Note: the PDK is modified. The flow below ran on ASAP7 with modified .lib files, in which the cells' delays, pin capacitances and power were randomly rescaled. The results are therefore not those of the original ASAP7. The other PDK files (.lef, .gds, wire RC) are unchanged.

==> src/rtl/ls_unit.sv <==
// Load/store unit between MEM stage and data_mem.
// Serializes one access at a time; sub-dword stores are read-modify-write.
module ls_unit #(
  parameter int WORD = 64
) (
  input  logic            clk,
  input  logic            rst,
  input  logic            req_valid,
  output logic            req_ready,
  input  logic            req_read,
  input  logic            req_write,
  input  logic [1:0]      req_size,
  input  logic            req_sext,
  input  logic [WORD-1:0] req_addr,
  input  logic [WORD-1:0] req_wdata,
  output logic            ld_valid,
  output logic [WORD-1:0] ld_data,
  output logic            err,
  output logic            MemRead,
  output logic            MemWrite,
  output logic [WORD-1:0] mem_addr,
  output logic [WORD-1:0] mem_w_data,
  input  logic [WORD-1:0] mem_r_data
);

  typedef enum logic [2:0] {
    S_IDLE,
    S_LOAD,
    S_STORE,
    S_RMW_RD,
    S_RMW_WR
  } state_t;

  state_t            r_state;
  logic [1:0]        r_size;
  logic              r_sext;
  logic [WORD-1:0]   r_addr;
  logic [WORD-1:0]   r_wdata;
  logic [WORD-1:0]   r_merge_buf;
  logic [WORD-1:0]   r_ld_data;
  logic              r_ld_valid;
  logic              r_err;

  logic              w_misalign;
  logic              w_illegal;
  logic [5:0]        w_shamt;
  logic [WORD-1:0]   w_rd_shift;
  logic [WORD-1:0]   w_ext;
  logic [WORD-1:0]   w_size_mask;
  logic [WORD-1:0]   w_lane_mask;
  logic [WORD-1:0]   w_merged;

  // Alignment check of the incoming request against its size.
  always_comb begin
    w_misalign = 1'b0;
    unique case (req_size)
      2'b00: w_misalign = 1'b0;
      2'b01: w_misalign = req_addr[0];
      2'b10: w_misalign = |req_addr[1:0];
      2'b11: w_misalign = |req_addr[2:0];
      default: w_misalign = 1'b0;
    endcase
  end

  assign w_illegal  = (req_read == req_write) || w_misalign;
  assign w_shamt    = {r_addr[2:0], 3'b000};
  assign w_rd_shift = mem_r_data >> w_shamt;

  // Extract the sized field and zero/sign-extend it for loads.
  always_comb begin
    w_ext = w_rd_shift;
    unique case (r_size)
      2'b00: w_ext = {{(WORD-8){r_sext & w_rd_shift[7]}},
                      w_rd_shift[7:0]};
      2'b01: w_ext = {{(WORD-16){r_sext & w_rd_shift[15]}},
                      w_rd_shift[15:0]};
      2'b10: w_ext = {{(WORD-32){r_sext & w_rd_shift[31]}},
                      w_rd_shift[31:0]};
      2'b11: w_ext = w_rd_shift;
      default: w_ext = w_rd_shift;
    endcase
  end

  // Byte mask covering the store width, before lane positioning.
  always_comb begin
    w_size_mask = '1;
    unique case (r_size)
      2'b00: w_size_mask = {{(WORD-8){1'b0}}, 8'hFF};
      2'b01: w_size_mask = {{(WORD-16){1'b0}}, 16'hFFFF};
      2'b10: w_size_mask = {{(WORD-32){1'b0}}, 32'hFFFF_FFFF};
      2'b11: w_size_mask = '1;
      default: w_size_mask = '1;
    endcase
  end

  assign w_lane_mask = w_size_mask << w_shamt;
  assign w_merged    = (r_merge_buf & ~w_lane_mask) |
                       ((r_wdata << w_shamt) & w_lane_mask);

  // Main FSM: captures requests, sequences accesses, registers results.
  always_ff @(posedge clk or posedge rst) begin
    if (rst) begin
      r_state     <= S_IDLE;
      r_size      <= 2'b00;
      r_sext      <= 1'b0;
      r_addr      <= '0;
      r_wdata     <= '0;
      r_merge_buf <= '0;
      r_ld_data   <= '0;
      r_ld_valid  <= 1'b0;
      r_err       <= 1'b0;
    end else begin
      r_ld_valid <= 1'b0;
      r_err      <= 1'b0;
      unique case (r_state)
        S_IDLE: begin
          if (req_valid) begin
            r_size  <= req_size;
            r_sext  <= req_sext;
            r_addr  <= req_addr;
            r_wdata <= req_wdata;
            if (w_illegal)
              r_err <= 1'b1;
            else if (req_read)
              r_state <= S_LOAD;
            else if (req_size == 2'b11)
              r_state <= S_STORE;
            else
              r_state <= S_RMW_RD;
          end
        end
        S_LOAD: begin
          r_ld_data  <= w_ext;
          r_ld_valid <= 1'b1;
          r_state    <= S_IDLE;
        end
        S_STORE: r_state <= S_IDLE;
        S_RMW_RD: begin
          r_merge_buf <= mem_r_data;
          r_state     <= S_RMW_WR;
        end
        S_RMW_WR: r_state <= S_IDLE;
        default:  r_state <= S_IDLE;
      endcase
    end
  end

  assign req_ready  = (r_state == S_IDLE);
  assign MemRead    = (r_state == S_LOAD) || (r_state == S_RMW_RD);
  assign MemWrite   = (r_state == S_STORE) || (r_state == S_RMW_WR);
  assign mem_addr   = {r_addr[WORD-1:3], 3'b000};
  assign mem_w_data = (r_state == S_STORE)  ? r_wdata  :
                      (r_state == S_RMW_WR) ? w_merged : '0;
  assign ld_valid   = r_ld_valid;
  assign ld_data    = r_ld_data;
  assign err        = r_err;

endmodule

==> config.mk <==
export PLATFORM = asap7
export DESIGN_NAME = ls_unit
export DESIGN_NICKNAME = d
export VERILOG_FILES = /design/src/rtl/ls_unit.sv
export SDC_FILE = /design/constraint.sdc
export NUM_CORES = 1
export LEC_CHECK = 0
export BC_NLDM_LIB_FILES = /design/modified/asap7sc7p5t_AO_RVT_FF_nldm_211120.lib /design/modified/asap7sc7p5t_INVBUF_RVT_FF_nldm_220122.lib /design/modified/asap7sc7p5t_OA_RVT_FF_nldm_211120.lib /design/modified/asap7sc7p5t_SIMPLE_RVT_FF_nldm_211120.lib /design/modified/asap7sc7p5t_SEQ_RVT_FF_nldm_220123.lib
export BUFFER_PORTS_ARGS = -buffer_cell BUFx4_ASAP7_75t_R
export CAP_MARGIN = 20
export CORE_ASPECT_RATIO = 0.5
export CORE_MARGIN = 0.75
export CORE_UTILIZATION = 51
export CORNER = BC
export CTS_CLUSTER_SIZE = 10
export DETAILED_ROUTE_END_ITERATION = 6
export HOLD_SLACK_MARGIN = 8.0
export PLACE_DENSITY_LB_ADDON = 0.25
export RECOVER_POWER = 100
export SETUP_SLACK_MARGIN = 2.0
export SYNTH_ARGS = -nofsm -noshare
export SYNTH_HDL_FRONTEND = slang
export SYNTH_SLANG_ARGS = --single-unit
==> constraint.sdc <==
# times in ps, capacitances in fF
create_clock -name clk -period 450 [get_ports clk]
set_input_delay 22.5 -clock clk [delete_from_list [all_inputs] [get_ports clk]]
set_output_delay 22.5 -clock clk [all_outputs]
set_load 0.5 [all_outputs]
==> asap7_excerpts/config.mk <==
# From asap7/config.mk (excerpt)
# A value set with ?= is a default, which the design's own settings replace.
export DONT_USE_CELLS          = *x1p*_ASAP7* *xp*_ASAP7*
export DONT_USE_CELLS          += SDF* ICG*
export PLACE_DENSITY ?= 0.60
export MIN_ROUTING_LAYER       ?= M2
export MIN_CLK_ROUTING_LAYER   ?= M4
export MAX_ROUTING_LAYER       ?= M7
==> asap7_excerpts/tech.lef <==
# From asap7/lef/asap7_tech_1x_201209.lef (excerpt)
LAYER M2
  TYPE ROUTING ;
  DIRECTION HORIZONTAL ;
  WIDTH 0.018 ;
  PITCH 0.045 0.036 ;
END M2
LAYER M3
  TYPE ROUTING ;
  DIRECTION VERTICAL ;
  PITCH 0.036 ;
  WIDTH 0.018 ;
END M3
LAYER M4
  TYPE ROUTING ;
  DIRECTION HORIZONTAL ;
  PITCH 0.048 ;
  WIDTH 0.024 ;
END M4
LAYER M5
  TYPE ROUTING ;
  DIRECTION VERTICAL ;
  PITCH 0.048 ;
  WIDTH 0.024 ;
END M5
LAYER M6
  TYPE ROUTING ;
  DIRECTION HORIZONTAL ;
  PITCH 0.064 ;
  WIDTH 0.032 ;
END M6
LAYER M7
  TYPE ROUTING ;
  DIRECTION VERTICAL ;
  PITCH 0.064 ;
  WIDTH 0.032 ;
  TYPE ROUTING ;
  DIRECTION VERTICAL ;
END M7
# From asap7/lef/asap7sc7p5t_28_R_1x_220121a.lef (excerpt)
SITE asap7sc7p5t
  CLASS CORE ;
  SIZE 0.054 BY 0.270 ;
END asap7sc7p5t
==> asap7_excerpts/setRC.tcl <==
# From asap7/setRC.tcl (excerpt)
# kohm/um and fF/um, for estimates until the routed wires are extracted.
set_layer_rc -layer M2 -resistance 4.62311E-02 -capacitance 1.84542E-01
set_layer_rc -layer M3 -resistance 3.63251E-02 -capacitance 1.53955E-01
set_layer_rc -layer M4 -resistance 2.03083E-02 -capacitance 1.89434E-01
set_layer_rc -layer M5 -resistance 1.93005E-02 -capacitance 1.71593E-01
set_layer_rc -layer M6 -resistance 1.18619E-02 -capacitance 1.76146E-01
set_layer_rc -layer M7 -resistance 1.25311E-02 -capacitance 1.47030E-01
set_wire_rc -signal -resistance 3.23151E-02 -capacitance 1.73323E-01
set_wire_rc -clock -resistance 5.13971E-02 -capacitance 1.44549E-01
==> asap7_excerpts/modified/cells.lib <==
/* Modified .lib (not the original ASAP7 values) */
/* Excerpt of the modified library that the flow read. It holds, for a selection of cell families,
   the type with the most total area after synthesis (run 1). Some cells of the worst setup path
   after synthesis (run 1) are included. Some of that path's arcs have their delay table, with only
   the index points near the path's slews and loads. Where several tables fit an arc's edges, the
   slowest sets its delay; tables that set no delay on this path are left out. The other tables are
   samples, cut to their first index points. All files have the units and conditions of the first.
   Everything else is left out. */
/* /design/modified/asap7sc7p5t_AO_RVT_FF_nldm_211120.lib (modified) */
library (asap7sc7p5t_AO_RVT_FF_nldm_211120) {
  delay_model : table_lookup;
  capacitive_load_unit (1,ff);
  leakage_power_unit : "1pW";
  time_unit : "1ps";
  voltage_unit : "1V";
  nom_voltage : 0.77;
  lu_table_template (delay_template_7x7_x1) {
    variable_1 : input_net_transition;
    variable_2 : total_output_net_capacitance;
  }
  cell (AO21x1_ASAP7_75t_R) {
    area : 0.08748;
    leakage_power () {
      value : 68.0725;
    }
    pin (Y) {
      direction : output;
      function : "(A1 * A2) + (B)";
    }
    pin (A1) {
      direction : input;
      capacitance : 0.725409;
    }
    pin (A2) {
      direction : input;
      capacitance : 0.741982;
    }
    pin (B) {
      direction : input;
      capacitance : 0.742322;
    }
  }
  cell (AO222x2_ASAP7_75t_R) {
    area : 0.17496;
    pin (Y) {
      direction : output;
      function : "(A1 * A2) + (B1 * B2) + (C1 * C2)";
      timing () {
        related_pin : "C1";
        timing_sense : positive_unate;
        timing_type : combinational;
        when : "(A1 * !A2 * B1 * !B2 * C2)";
        cell_fall (delay_template_7x7_x1) {
          index_1 ("5, 10, 20");
          index_2 ("1.44, 2.88");
          values ( \
            "26.5222, 29.4444", \
            "27.5672, 30.4774", \
            "29.9852, 32.9027" \
          );
        }
      }
    }
    pin (A1) {
      direction : input;
      capacitance : 0.716051;
    }
    pin (A2) {
      direction : input;
      capacitance : 0.676114;
    }
    pin (B1) {
      direction : input;
      capacitance : 0.711562;
    }
    pin (B2) {
      direction : input;
      capacitance : 0.65726;
    }
    pin (C1) {
      direction : input;
      capacitance : 0.763265;
    }
    pin (C2) {
      direction : input;
      capacitance : 0.712943;
    }
  }
}
/* /design/modified/asap7sc7p5t_INVBUF_RVT_FF_nldm_220122.lib (modified) */
library (asap7sc7p5t_INVBUF_RVT_FF_nldm_211120) {
  lu_table_template (delay_template_7x7_x1) {
    variable_1 : input_net_transition;
    variable_2 : total_output_net_capacitance;
  }
  cell (BUFx2_ASAP7_75t_R) {
    area : 0.0729;
    leakage_power () {
      value : 53.9267;
    }
    pin (Y) {
      direction : output;
      function : "A";
      timing () {
        related_pin : "A";
        timing_sense : positive_unate;
        timing_type : combinational;
        cell_fall (delay_template_7x7_x1) {
          index_1 ("10, 20, 40");
          index_2 ("5.76, 11.52");
          values ( \
            "14.3013, 19.0204", \
            "16.4344, 21.1249", \
            "19.8434, 24.5954" \
          );
        }
      }
    }
    pin (A) {
      direction : input;
      capacitance : 0.8194;
    }
  }
  cell (INVx1_ASAP7_75t_R) {
    area : 0.04374;
    leakage_power () {
      value : 31.9639;
    }
    pin (Y) {
      direction : output;
      function : "!A";
      timing () {
        related_pin : "A";
        timing_sense : negative_unate;
        timing_type : combinational;
        cell_rise (delay_template_7x7_x1) {
          index_1 ("5, 10, 20");
          index_2 ("0.72, 1.44, 2.88");
          values ( \
            "4.42733, 6.11076, 9.4072", \
            "5.68724, 7.54427, 10.8259", \
            "7.47025, 9.93696, 13.8239" \
          );
        }
      }
    }
    pin (A) {
      direction : input;
      capacitance : 0.929854;
    }
  }
}
/* /design/modified/asap7sc7p5t_OA_RVT_FF_nldm_211120.lib (modified) */
library (asap7sc7p5t_OA_RVT_FF_nldm_211120) {
  lu_table_template (delay_template_7x7_x1) {
    variable_1 : input_net_transition;
    variable_2 : total_output_net_capacitance;
  }
  power_lut_template (power_template_7x7_x1) {
    variable_1 : input_transition_time;
    variable_2 : total_output_net_capacitance;
  }
  cell (OA211x2_ASAP7_75t_R) {
    area : 0.11664;
    pin (Y) {
      direction : output;
      function : "(A1 * B * C) + (A2 * B * C)";
      timing () {
        related_pin : "A2";
        timing_sense : positive_unate;
        timing_type : combinational;
        cell_fall (delay_template_7x7_x1) {
          index_1 ("5, 10, 20");
          index_2 ("1.44, 2.88");
          values ( \
            "24.0429, 27.0638", \
            "25.4421, 28.4511", \
            "28.746, 31.7553" \
          );
        }
      }
    }
    pin (A1) {
      direction : input;
      capacitance : 0.757632;
    }
    pin (A2) {
      direction : input;
      capacitance : 0.798587;
    }
    pin (B) {
      direction : input;
      capacitance : 0.611824;
    }
    pin (C) {
      direction : input;
      capacitance : 0.626165;
    }
  }
  cell (OA21x2_ASAP7_75t_R) {
    area : 0.10206;
    leakage_power () {
      value : 85.243;
    }
    pin (Y) {
      direction : output;
      function : "(A1 * B) + (A2 * B)";
      internal_power () {
        related_pin : "B";
        when : "(!A1 * A2)";
        rise_power (power_template_7x7_x1) {
          index_1 ("5, 10, 20");
          index_2 ("1.44, 2.88");
          values ( \
            "0.378081, 0.395578", \
            "0.367807, 0.384143", \
            "0.359526, 0.371215" \
          );
        }
      }
    }
    pin (A1) {
      direction : input;
      capacitance : 0.8657;
    }
    pin (A2) {
      direction : input;
      capacitance : 0.907886;
    }
    pin (B) {
      direction : input;
      capacitance : 0.890849;
    }
  }
}
/* /design/modified/asap7sc7p5t_SIMPLE_RVT_FF_nldm_211120.lib (modified) */
library (asap7sc7p5t_SIMPLE_RVT_FF_nldm_250407) {
  lu_table_template (delay_template_7x7) {
    variable_1 : input_net_transition;
    variable_2 : total_output_net_capacitance;
  }
  power_lut_template (power_template_7x7) {
    variable_1 : input_transition_time;
    variable_2 : total_output_net_capacitance;
  }
  cell (AND2x2_ASAP7_75t_R) {
    area : 0.08748;
    cell_leakage_power : 74.9394;
    leakage_power () {
      value : 74.9394;
    }
    pin (Y) {
      direction : output;
      function : "(A * B)";
      timing () {
        related_pin : "A";
        timing_sense : positive_unate;
        timing_type : combinational;
        cell_rise (delay_template_7x7) {
          index_1 ("5, 10");
          index_2 ("1.44, 2.88");
          values ( \
            "11.8744, 13.9077", \
            "12.667, 14.6983" \
          );
        }
      }
    }
    pin (A) {
      direction : input;
      capacitance : 0.820014;
    }
    pin (B) {
      direction : input;
      capacitance : 0.836666;
    }
  }
  cell (NAND2x1_ASAP7_75t_R) {
    area : 0.08748;
    cell_leakage_power : 45.2741;
    leakage_power () {
      value : 45.2741;
    }
    pin (Y) {
      direction : output;
      function : "(!A) + (!B)";
      timing () {
        related_pin : "A";
        timing_sense : negative_unate;
        timing_type : combinational;
        cell_rise (delay_template_7x7) {
          index_1 ("5, 10");
          index_2 ("0.72, 1.44");
          values ( \
            "5.58356, 7.02518", \
            "6.76367, 8.2139" \
          );
        }
      }
    }
    pin (A) {
      direction : input;
      capacitance : 1.17609;
    }
    pin (B) {
      direction : input;
      capacitance : 1.1778;
    }
  }
  cell (NOR2x1_ASAP7_75t_R) {
    area : 0.08748;
    cell_leakage_power : 57.7999;
    leakage_power () {
      value : 57.7999;
    }
    pin (Y) {
      direction : output;
      function : "(!A * !B)";
      timing () {
        related_pin : "A";
        timing_sense : negative_unate;
        timing_type : combinational;
        cell_rise (delay_template_7x7) {
          index_1 ("5, 10, 20");
          index_2 ("0.72, 1.44");
          values ( \
            "7.96274, 10.1797", \
            "9.39302, 11.6807", \
            "11.2357, 13.9633" \
          );
        }
      }
    }
    pin (A) {
      direction : input;
      capacitance : 1.12212;
    }
    pin (B) {
      direction : input;
      capacitance : 1.13732;
    }
  }
  cell (OR2x2_ASAP7_75t_R) {
    area : 0.08748;
    cell_leakage_power : 98.2551;
    leakage_power () {
      value : 98.2551;
    }
    pin (Y) {
      direction : output;
      function : "(A) + (B)";
      timing () {
        related_pin : "A";
        timing_sense : positive_unate;
        timing_type : combinational;
        cell_rise (delay_template_7x7) {
          index_1 ("5, 10");
          index_2 ("1.44, 2.88");
          values ( \
            "12.1411, 14.1431", \
            "13.4677, 15.4646" \
          );
        }
      }
      internal_power () {
        related_pin : "B";
        rise_power (power_template_7x7) {
          index_1 ("5, 10, 20");
          index_2 ("1.44, 2.88");
          values ( \
            "0.4832, 0.506923", \
            "0.469308, 0.491823", \
            "0.451344, 0.466473" \
          );
        }
      }
    }
    pin (A) {
      direction : input;
      capacitance : 0.648754;
    }
    pin (B) {
      direction : input;
      capacitance : 0.646407;
    }
  }
  cell (TIEHIx1_ASAP7_75t_R) {
    area : 0.04374;
    cell_leakage_power : 0.821604;
    leakage_power () {
      value : 0.821604;
    }
    pin (H) {
      direction : output;
      function : "1";
    }
  }
  cell (XNOR2x2_ASAP7_75t_R) {
    area : 0.16038;
    cell_leakage_power : 155.909;
    leakage_power () {
      value : 155.909;
    }
    pin (Y) {
      direction : output;
      function : "(A * B) + (!A * !B)";
      timing () {
        related_pin : "A";
        timing_sense : non_unate;
        timing_type : combinational;
        cell_rise (delay_template_7x7) {
          index_1 ("5, 10, 20");
          index_2 ("1.44, 2.88, 5.76");
          values ( \
            "17.625, 19.5523, 23.0125", \
            "18.6071, 20.539, 23.9957", \
            "20.326, 22.2554, 25.721" \
          );
        }
      }
    }
    pin (A) {
      direction : input;
      capacitance : 1.46102;
    }
    pin (B) {
      direction : input;
      capacitance : 1.36936;
    }
  }
}
/* /design/modified/asap7sc7p5t_SEQ_RVT_FF_nldm_220123.lib (modified) */
library (asap7sc7p5t_SEQ_RVT_FF_nldm_220123) {
  lu_table_template (delay_template_7x7) {
    variable_1 : input_net_transition;
    variable_2 : total_output_net_capacitance;
  }
  power_lut_template (passive_power_template_7x1) {
    variable_1 : input_transition_time;
  }
  cell (DFFASRHQNx1_ASAP7_75t_R) {
    area : 0.37908;
    leakage_power () {
      value : 152.537;
    }
    pin (QN) {
      direction : output;
      function : "IQN";
      timing () {
        related_pin : "CLK";
        timing_sense : non_unate;
        timing_type : rising_edge;
        cell_fall (delay_template_7x7) {
          index_1 ("5, 10");
          index_2 ("2.88, 5.76, 11.52");
          values ( \
            "37.4053, 45.1119, 57.5406", \
            "38.6356, 46.3399, 58.7681" \
          );
        }
      }
    }
    pin (CLK) {
      direction : input;
      capacitance : 0.523278;
      internal_power () {
        when : "(!D * !RESETN * !SETN * !QN)";
        rise_power (passive_power_template_7x1) {
          index_1 ("5, 10, 20");
          values ( \
            "0.558615, 0.550532, 0.542703" \
          );
        }
      }
    }
    pin (D) {
      direction : input;
      capacitance : 0.648366;
    }
    pin (RESETN) {
      direction : input;
      capacitance : 0.835025;
    }
    pin (SETN) {
      direction : input;
      capacitance : 1.21104;
    }
    ff (IQN,IQNN) {
      clear : "!SETN";
      clocked_on : "CLK";
      next_state : "!D";
      preset : "!RESETN";
    }
  }
}
The following results are with the modified .lib, not the original.
# Word-level counts from Yosys, hierarchy flattened
# Index checks and enable logic that the tools add are counted.
[totals]
reg_bits = 264
inputBits = 200
out_inout_bits = 197
word_cells = 56
[op_classes]
n_eq_ne = 13
shifts = 3
n_mux = 14
bitwise = 7
reduce_logical = 10
[op_table]
columns = ["op", "count"]
rows = [
  ["64-bit one-hot mux with 4 select lines", 2],
  ["64-bit bitwise AND", 2],
  ["64-bit 2-to-1 mux", 2],
  ["64-bit by 6-bit << shifter with 64-bit output", 2],
  ["64-bit NOT", 1],
  ["64-bit bitwise OR", 1],
  ["64-bit by 6-bit >> shifter with 64-bit output", 1],
  ["2-bit == test (second input constant)", 4],
  ["3-bit by 2-bit == test with 1-bit output (second input constant)", 2],
  ["3-bit 2-to-1 mux", 2],
  ["3-bit one-hot mux with 2 select lines", 1],
  ["1-bit 2-to-1 mux", 5],
  ["2-bit by 1-bit == test with 1-bit output (second input constant)", 2],
  ["2-bit zero test", 2],
  ["2-bit inequality test (second input constant)", 2],
  ["1-bit one-hot mux with 4 select lines", 1],
  ["2-bit AND reduction", 2],
  ["1-bit bitwise AND", 3],
  ["3-bit by 1-bit == test with 1-bit output (second input constant)", 1],
  ["3-bit == test (second input constant)", 1],
  ["3-bit zero test", 1],
  ["1-bit logical OR", 3],
  ["3-bit OR reduction", 1],
  ["2-bit 2-to-1 mux", 1],
  ["other kinds (2)", 2],
]

# Logic depth before layout (Yosys ltp)
# Gate-level depths: netlist (run 1).
[depth]
depth_word = 8
ltp_mapped = 9
ltp_nobuf = 6

# Least setup slack after synthesis (run 1)
# No wires, ideal clock.
[synth_timing]
kind = "register to output"
startpoint = "register r_addr[1]"
endpoint = "output port mem_w_data[34]"
t_arrival_ps = 193.3
required_time_ps = 427.5
slack_ps = 234.2
stages_incl_launch_ff = 9
path_buffers = 5
path_cell_list = "DFFASRHQNx1 -> BUFx3 -> BUFx4f -> BUFx2 -> BUFx2 -> BUFx2 -> OA211x2 -> AO21x1 -> AO222x2"
[synth_via]
elab_chain_cells = 6
word_cells_on_any_way = 8
classes_between = "shift (2); mux (2); bitwise (4)"
[synth_rtl]
columns = ["item", "line_no", "rtl"]
rows = [
  ["start: declaration", "37", "logic [WORD-1:0] r_addr;"],
  ["start signal: assignment", "120", "r_addr <= req_addr;"],
  ["64-bit by 6-bit << shifter with 64-bit output", "96", "assign w_lane_mask = w_size_mask << w_shamt;"],
  ["64-bit NOT", "97", "assign w_merged = (r_merge_buf & ~w_lane_mask) |"],
  ["64-bit bitwise AND", "97", ""],
  ["64-bit bitwise OR *", "97", ""],
  ["64-bit 2-to-1 mux *", "153", "(r_state == S_RMW_WR) ? w_merged : '0;"],
  ["64-bit 2-to-1 mux *", "152", "assign mem_w_data = (r_state == S_STORE) ? r_wdata :"],
  ["end: declaration", "22", "output logic [WORD-1:0] mem_w_data,"],
]
# Mark *: on every way between the ends. The rest lies on a longest branch, timed or not.

# Worst setup path after layout (run 1)
[layout_timing]
startpoint = "register r_addr[0]"
endpoint = "register r_ld_data[38] (netlist: ld_data[38])"
[layout_via]
elab_chain_cells = 3
word_cells_on_any_way = 5
classes_between = "shift (1); mux (1); bitwise (3)"
[layout_rtl]
columns = ["item", "line_no", "rtl"]
rows = [
  ["64-bit by 6-bit >> shifter with 64-bit output *", "67", "assign w_rd_shift = mem_r_data >> w_shamt;"],
  ["1-bit bitwise AND (on tied branches)", "77, 73, 75", ""],
  ["64-bit one-hot mux with 4 select lines *", "72", "unique case (r_size)"],
  ["end signal: assignment", "133", "r_ld_data <= w_ext;"],
  ["end: declaration", "40", "logic [WORD-1:0] r_ld_data;"],
]
# Mark *: on every way between the ends. The rest lies on a longest branch, timed or not. The select of a mux whose other input is x is not followed.
# A chain may end at the register's enable or synchronous reset.

# Cells and area after synthesis (run 1), for the excerpt's cell types
[synth_cell_usage]
columns = ["cell_type", "count", "area_um2"]
rows = [
  ["DFFASRHQNx1", 264, 100.077],
  ["OA21x2", 241, 24.596],
  ["OR2x2", 178, 15.571],
  ["BUFx2", 204, 14.872],
  ["NAND2x1", 165, 14.434],
  ["AO21x1", 149, 13.035],
  ["OA211x2", 94, 10.964],
  ["INVx1", 237, 10.366],
  ["AND2x2", 68, 5.949],
  ["NOR2x1", 52, 4.549],
  ["AO222x2", 17, 2.974],
  ["XNOR2x2", 1, 0.160],
  ["TIEHIx1", 1, 0.044],
  ["other types (21)", 250, 32.003],
  ["total", 1921, 249.595],
]

# Slew, load and delay along the worst setup path after synthesis (run 1)
# No wires, ideal clock.
[synth_launch]
kind = "register to output"
launch_clk_at_ps = 0.0
[synth_arcs]
columns = ["cell_type", "arc", "edges", "in_slew_ps", "output_load_fF", "arc_delay_ps", "t_out_ps"]
rows = [
  ["DFFASRHQNx1", "CLK->QN", "rise->fall", 0.0, 5.63, 43.5, 43.5],
  ["BUFx3", "A->Y", "fall->fall", 31.9, 10.00, 18.8, 62.3],
  ["BUFx4f", "A->Y", "fall->fall", 13.7, 9.42, 13.7, 76.1],
  ["BUFx2", "A->Y", "fall->fall", 10.2, 8.25, 16.4, 92.5],
  ["BUFx2", "A->Y", "fall->fall", 15.8, 7.91, 17.3, 109.8],
  ["BUFx2", "A->Y", "fall->fall", 15.3, 8.10, 17.3, 127.1],
  ["OA211x2", "A2->Y", "fall->fall", 15.6, 0.74, 25.8, 153.0],
  ["AO21x1", "B->Y", "fall->fall", 10.3, 0.76, 15.3, 168.3],
  ["AO222x2", "C1->Y", "fall->fall", 7.1, 0.50, 25.0, 193.3],
]
[synth_capture]
t_arrival_ps = 193.3
required_time_ps = 427.5
slack_ps = 234.2

The following results are with the modified .lib, not the original.
==> results of run 1 <==
-- cells in the final DEF, fill, tap and decap left out, types with 15 or more instances in the layout --
cell type and instances:
OA211x2 94, TIEHIx1 264, INVx1 237, OR3x1 16, AND2x2 68, AND3x1 15
OAI22x1 18, OR2x2 178, AOI22x1 40, AO222x2 17, OA21x2 241, DFFASRHQNx1 264
NAND2x1 165, AO21x1 149, BUFx16f 28, AOI21x1 40, NOR2x1 53, BUFx4 393
AO221x1 51, AO32x1 35, BUFx2 566
-- path summary, 6_finish.rpt --
kind	from	end	slack (ps)
hold reg to reg	ld_data[45]	ld_data[45]	33
max in group asynchronous	rst	ld_data[43]	165
min in group asynchronous	rst	err	71
hold / removal	mem_r_data[12]	r_merge_buf[12]	8
setup / recovery	r_addr[0]	ld_data[38]	26
setup reg to reg	r_addr[0]	ld_data[38]	26
-- flip-flops by register name, summed over array words and instances (netlist names) --
name         cells
err              1
r_state          3
r_merge_buf     64
ld_valid         1
r_addr          64
r_wdata         64
ld_data         64
r_sext           1
r_size           2
-- kinds of logic (layout without fill, tap and decap cells) --
group	count (synthesis)	in the layout
flip-flops	264	264
AO/OA/AOI/OAI	701	701
AND/OR/NAND/NOR	499	499
buffers and inverters	454	1245
other	2	267
XOR/XNOR	1	1
-- routing by layer --
metal / routed length [microns] / track usage
M3: 4070 / 0.348
M2: 2390 / 0.366
M5: 397 / 0.0462
M6: 4 / 0
M7: 1 / 0
M4: 1320 / 0.0627
-- where the power goes --
| part | switching (W) | total (W) | internal [W] |
|---|---|---|---|
| clock | 0.000420 | 0.00117 | 0.000755 |
| combinational | 0.000755 | 0.00196 | 0.00120 |
| sequential | 0.000193 | 0.00193 | 0.00174 |
-- critical path: cells and delay by family, from the launching register on --
| kind | cells | cell delay, ps |
|---|---|---|
| AO/OA/AOI/OAI | 3 | 72 |
| buffers and inverters | 2 | 54 |
| flip-flops | 1 | 50 |
| AND/OR/NAND/NOR | 2 | 136 |
-- through the flow --
step | utilization | area [sq um] | instances
final | 0.710 | 342 | 3120
after global routing | 0.710 | 342 | 3120
after CTS | 0.705 | 339 | 3076
after detailed placement | 0.608 | 292 | 2531
after global placement | 0.607 | 292 | 2530
after floorplan | - | 261 | 2186
-- final cells by class --
type | instances | area (sq um)
fillers | 2337 | 140
multi-input cells | 1201 | 123
flip-flops and latches | 264 | 100
repair buffers | 974 | 83.0
tie cells | 267 | 11.7
inverters | 239 | 10.5
clock buffers | 31 | 9.51
well taps | 143 | 4.17
clock inverters | 1 | 0.0875
==> results_dict.tcl, run 1 <==
set metrics [dict create \
    vias 23900 \
    die_height_microns 17.1 \
    synthCells 1921 \
    failed_checks "capacitance limit, slew limit" \
    antenna_left 0 \
    drtIter0Drc 894 \
    yosys_warnings 1 \
    synth_common_cells "264 x DFFASRHQNx1, 241 x OA21x2, 237 x INVx1, 204 x BUFx2, 178 x OR2x2" \
    critPathRequiredTime_ps 496 \
    synth_seq_area_share 0.401 \
    start_util 0.519 \
    timing_hold_violations_final 0 \
    skew_ps 9.16 \
    synth_comb_area_leader "compound AO/OA/AOI/OAI gates" \
    synthXorXnorAreaFrac 0.000643 \
    diodes 0 \
    setup_viol 0 \
    slew_headroom -0.165 \
    synth_fa_ha_area_frac 0 \
    drive_gt1_frac 0.541 \
    dp_hpwl_microns 5520 \
    cp_max_fo 109 \
    maxCapViolations 2 \
    cts_setup_buffers 0 \
    rsz0062_at_grt "false" \
    cp.arrival_ps 470 \
    core-area_sq_um 481 \
    holdBufCountCts 513 \
    yosysTopAreaCellShare 0.401 \
    cts_root_buf "BUFx8" \
    grt_pass1_wl_microns 11800 \
    grt_use_total 0.168 \
    path_cells "BUFx6f, NOR2x1, AO22x1, OA21x2, NOR3x1, BUFx2, AOI22x1" \
    area_growth_pct 36.8 \
    status "finished with violations" \
    nNetsFinal 3177 \
    peakVddDrop_mv 8.40 \
    slowest_delay_ps 103 \
    avgViaCountPerCell 7.67 \
    totalWireLength_microns 8200 \
    synth_area_leaders "DFFASRHQNx1 40%, OA21x2 9.9%, OR2x2 6.2%, BUFx2 6.0%, NAND2x1 5.8%" \
    fmax_mhz 2360 \
    synth_compound_area_frac 0.315 \
    power_w 0.00506 \
    first_pass_iters 4 \
    synth-simple-area-share 0.177 \
    grt_pass1_vias 21000 \
    reg2regPathDepth 7 \
    setup.worst_path.end_class "register" \
    cts-buffers-inserted 30 \
    power_leakage_nw 144 \
    synth_area_sq_um 250 \
    fin_ws_ps 26.2 \
    drc 0 \
    finalMaxSlewViolations 51 \
    yosysMostFrequentCell "DFFASRHQNx1" \
    rows 57 \
    hold_path.class "in -> reg" \
    synth_area_leader_cell "DFFASRHQNx1" \
    grt_max_degree 110 \
    whs_ps 8.25 \
    cts-htree-levels 1 \
    cp-start-kind "register" \
    io_buffers 393 \
    fp.dieW_microns 32.8 \
    worstMarginPinSlew_ps 373 \
    slowest_stage "NOR3x1" \
    async_reset_ff_frac 1.00 \
    p_per_area_mw_per_mm2 14800 \
    routedWlPerCell_microns 2.63 \
    cts_max_path_buffers 3 \
    clock_latency_ps 57 \
    tns_ps 0 \
    cts_tree "built" \
    grt_overflow 0 \
    syn_area_per_cell_sq_um 0.130 \
    yosys_register_bits 264 \
    preCtsSetupSlack_ps 130 \
    synth_cell_types 34 \
    ioPinCount 397 \
    cts.sinks 264 \
    hold_depth 5 \
    place.gp.congestion 0.621 \
    cts_resized 0 \
    clk_pin_slew_ps 7 \
    period_needed_ps 424 \
    critPathKind "reg -> reg" \
    die-area_sq_um 562 \
    timing.final.crit_share 0.942 \
    synthFlopType "DFFASRHQNx1" \
]
(Power assumes the default switching activity.)
==> run 2: changes to the inputs <==
--- a/config.mk
+++ b/config.mk
@@ -15,7 +15,7 @@
 export CTS_CLUSTER_SIZE = 10
 export DETAILED_ROUTE_END_ITERATION = 6
 export HOLD_SLACK_MARGIN = 8.0
-export PLACE_DENSITY_LB_ADDON = 0.25
+export PLACE_DENSITY = 0.79
 export RECOVER_POWER = 100
 export SETUP_SLACK_MARGIN = 2.0
 export SYNTH_ARGS = -nofsm -noshare
The following results are with the modified .lib, not the original.
==> results_dict.tcl, run 2 (same netlist as run 1, synthesis figures left out) <==
set metrics [dict create \
    status "finished with violations" \
    failed_checks "capacitance limit, slew limit" \
    grt_pass1_vias 21300 \
    p_per_area_mw_per_mm2 14900 \
    holdBufCountCts 514 \
    timing_hold_violations_final 0 \
    cts_tree "built" \
    critPathKind "reg -> out" \
    most-common-layout-cells "546 x BUFx2, 393 x BUFx4, 264 x DFFASRHQNx1, 264 x TIEHIx1, 241 x OA21x2" \
    drive_gt1_frac 0.538 \
    grt_busiest_layer "M2" \
    cts_root_buf "BUFx8" \
    hold_path.class "in -> reg" \
    start_util 0.519 \
    fin_ws_ps 69.6 \
    final_common_cell "BUFx2" \
    place.gp.congestion 0.645 \
    cts-htree-levels 1 \
    fp.dieW_microns 32.8 \
    cp.arrival_ps 358 \
    cts.sinks 264 \
    totalWireLength_microns 8220 \
    place_area_sq_um 292 \
    dp_hpwl_microns 5500 \
    clock_latency_ps 57 \
    gr-usage-m2 0.367 \
    rsz0062_at_grt "false" \
    cp-start-kind "register" \
    drc 0 \
    cts_resized 0 \
    grt_util_m4 0.0519 \
    die_height_microns 17.1 \
    core-area_sq_um 481 \
    antenna_left 0 \
    avgViaCountPerCell 7.69 \
    slowest_delay_ps 64 \
    timing.final.crit_share 0.845 \
    maxCapViolations 3 \
    power_leakage_nw 143 \
    peakVddDrop_mv 7.77 \
    die-area_sq_um 562 \
    final_core_util 0.707 \
    routedWlPerCell_microns 2.65 \
    setup_viol 0 \
    drtIter0Drc 798 \
    finalMaxSlewViolations 117 \
    cts_setup_buffers 0 \
    fmax_mhz 2630 \
    grt_overflow 0 \
    grt_use_total 0.169 \
    skew_ps 9.09 \
    use_m3 0.356 \
    cp_max_fo 127 \
    slowest_stage "OA211x2" \
    rows 57 \
    grt_pass1_wl_microns 12000 \
    first_pass_iters 6 \
    cts-buffers-inserted 30 \
    diodes 0 \
    grt_max_degree 128 \
    worstMarginPinSlew_ps 398 \
    ioPinCount 397 \
    io_buffers 393 \
    tns_ps 0 \
    postLayoutCellArea_sq_um 340 \
    slew_headroom -0.242 \
    path_cells "BUFx6f, BUFx6f, OA211x2, AO21x1, OR2x2, OA211x2, AO221x1, BUFx4" \
    power_w 0.00506 \
    nNetsFinal 3155 \
    setup.worst_path.end_class "output port" \
    period_needed_ps 380 \
    area_growth_pct 36.3 \
    vias 23800 \
    preCtsSetupSlack_ps 146 \
    cts_max_path_buffers 3 \
    clk_pin_slew_ps 6 \
    critPathRequiredTime_ps 428 \
]
run 2: cell count changes in the layout (fill, tap and decap cells not counted):
| cell | previous run | this run |
|---|---|---|
| BUFx2 | 566 | 546 |
| BUFx3 | 10 | 7 |
| BUFx6f | 5 | 6 |
| NOR2x1 | 53 | 54 |
| NOR2x2 | 2 | 1 |
| NOR3x1 | 2 | 1 |
| NOR3x2 | 0 | 1 |
| OR3x1 | 16 | 15 |
| OR3x2 | 0 | 1 |
run 2: per-stage QoR:
stage | hold slack (ps) | instances
after floorplan | 25.0 | 2186
after global placement | 32.7 | 2527
after detailed placement | 32.9 | 2527
after CTS | -2.80 | 3073
after global routing | 7.92 | 3098
final | 8.89 | 3098
run 2: worst paths after layout:
kind / from / end / slack (ps) / depth (start not counted)
max in group asynchronous: rst / ld_data[29] / 171 / 6
min reg2reg: ld_data[42] / ld_data[42] / 33 / 1
min: req_addr[0] / r_addr[0] / 9 / 4
min in group asynchronous: rst / r_size[0] / 86 / 5
max reg2reg: r_addr[0] / ld_data[56] / 77 / 9
max: r_addr[0] / mem_w_data[58] / 70 / 8
run 2: cell type report:
cell class | instances | area, sq um
clock inverter | 1 | 0.0875
sequential | 264 | 100
fill | 2236 | 141
timing repair buffer | 952 | 81.4
tie | 267 | 11.7
inverter | 239 | 10.5
tap | 143 | 4.17
clock buffer | 31 | 9.51
multi-input combinational | 1201 | 123
run 2: worst max-delay path: cells and delay by family (launching register included):
| family | cells | cell delay (ps) |
|---|---|---|
| compound gates | 4 | 132 |
| buf+inv | 3 | 67 |
| flops | 1 | 41 |
| simple gates | 1 | 14 |
run 2: power breakdown:
part           leakage (nW)  internal [W]  total, W  switching, W
sequential             24.7       0.00174   0.00194      0.000197
combinational           113       0.00119   0.00195      0.000753
clock                  6.01      0.000757   0.00117      0.000417
total                   143       0.00369   0.00506       0.00137
run 2: layer usage:
| metal | vias to the layer above | wire length (microns) | share of wire |
|---|---|---|---|
| M1 | 8233 | - | - |
| M2 | 12400 | 2370 | 0.29 |
| M3 | 2635 | 4120 | 0.50 |
| M4 | 510 | 1260 | 0.15 |
| M5 | 2 | 477 | 0.058 |
| M6 | 0 | 0 | 0 |
| M7 | - | 0 | 0 |
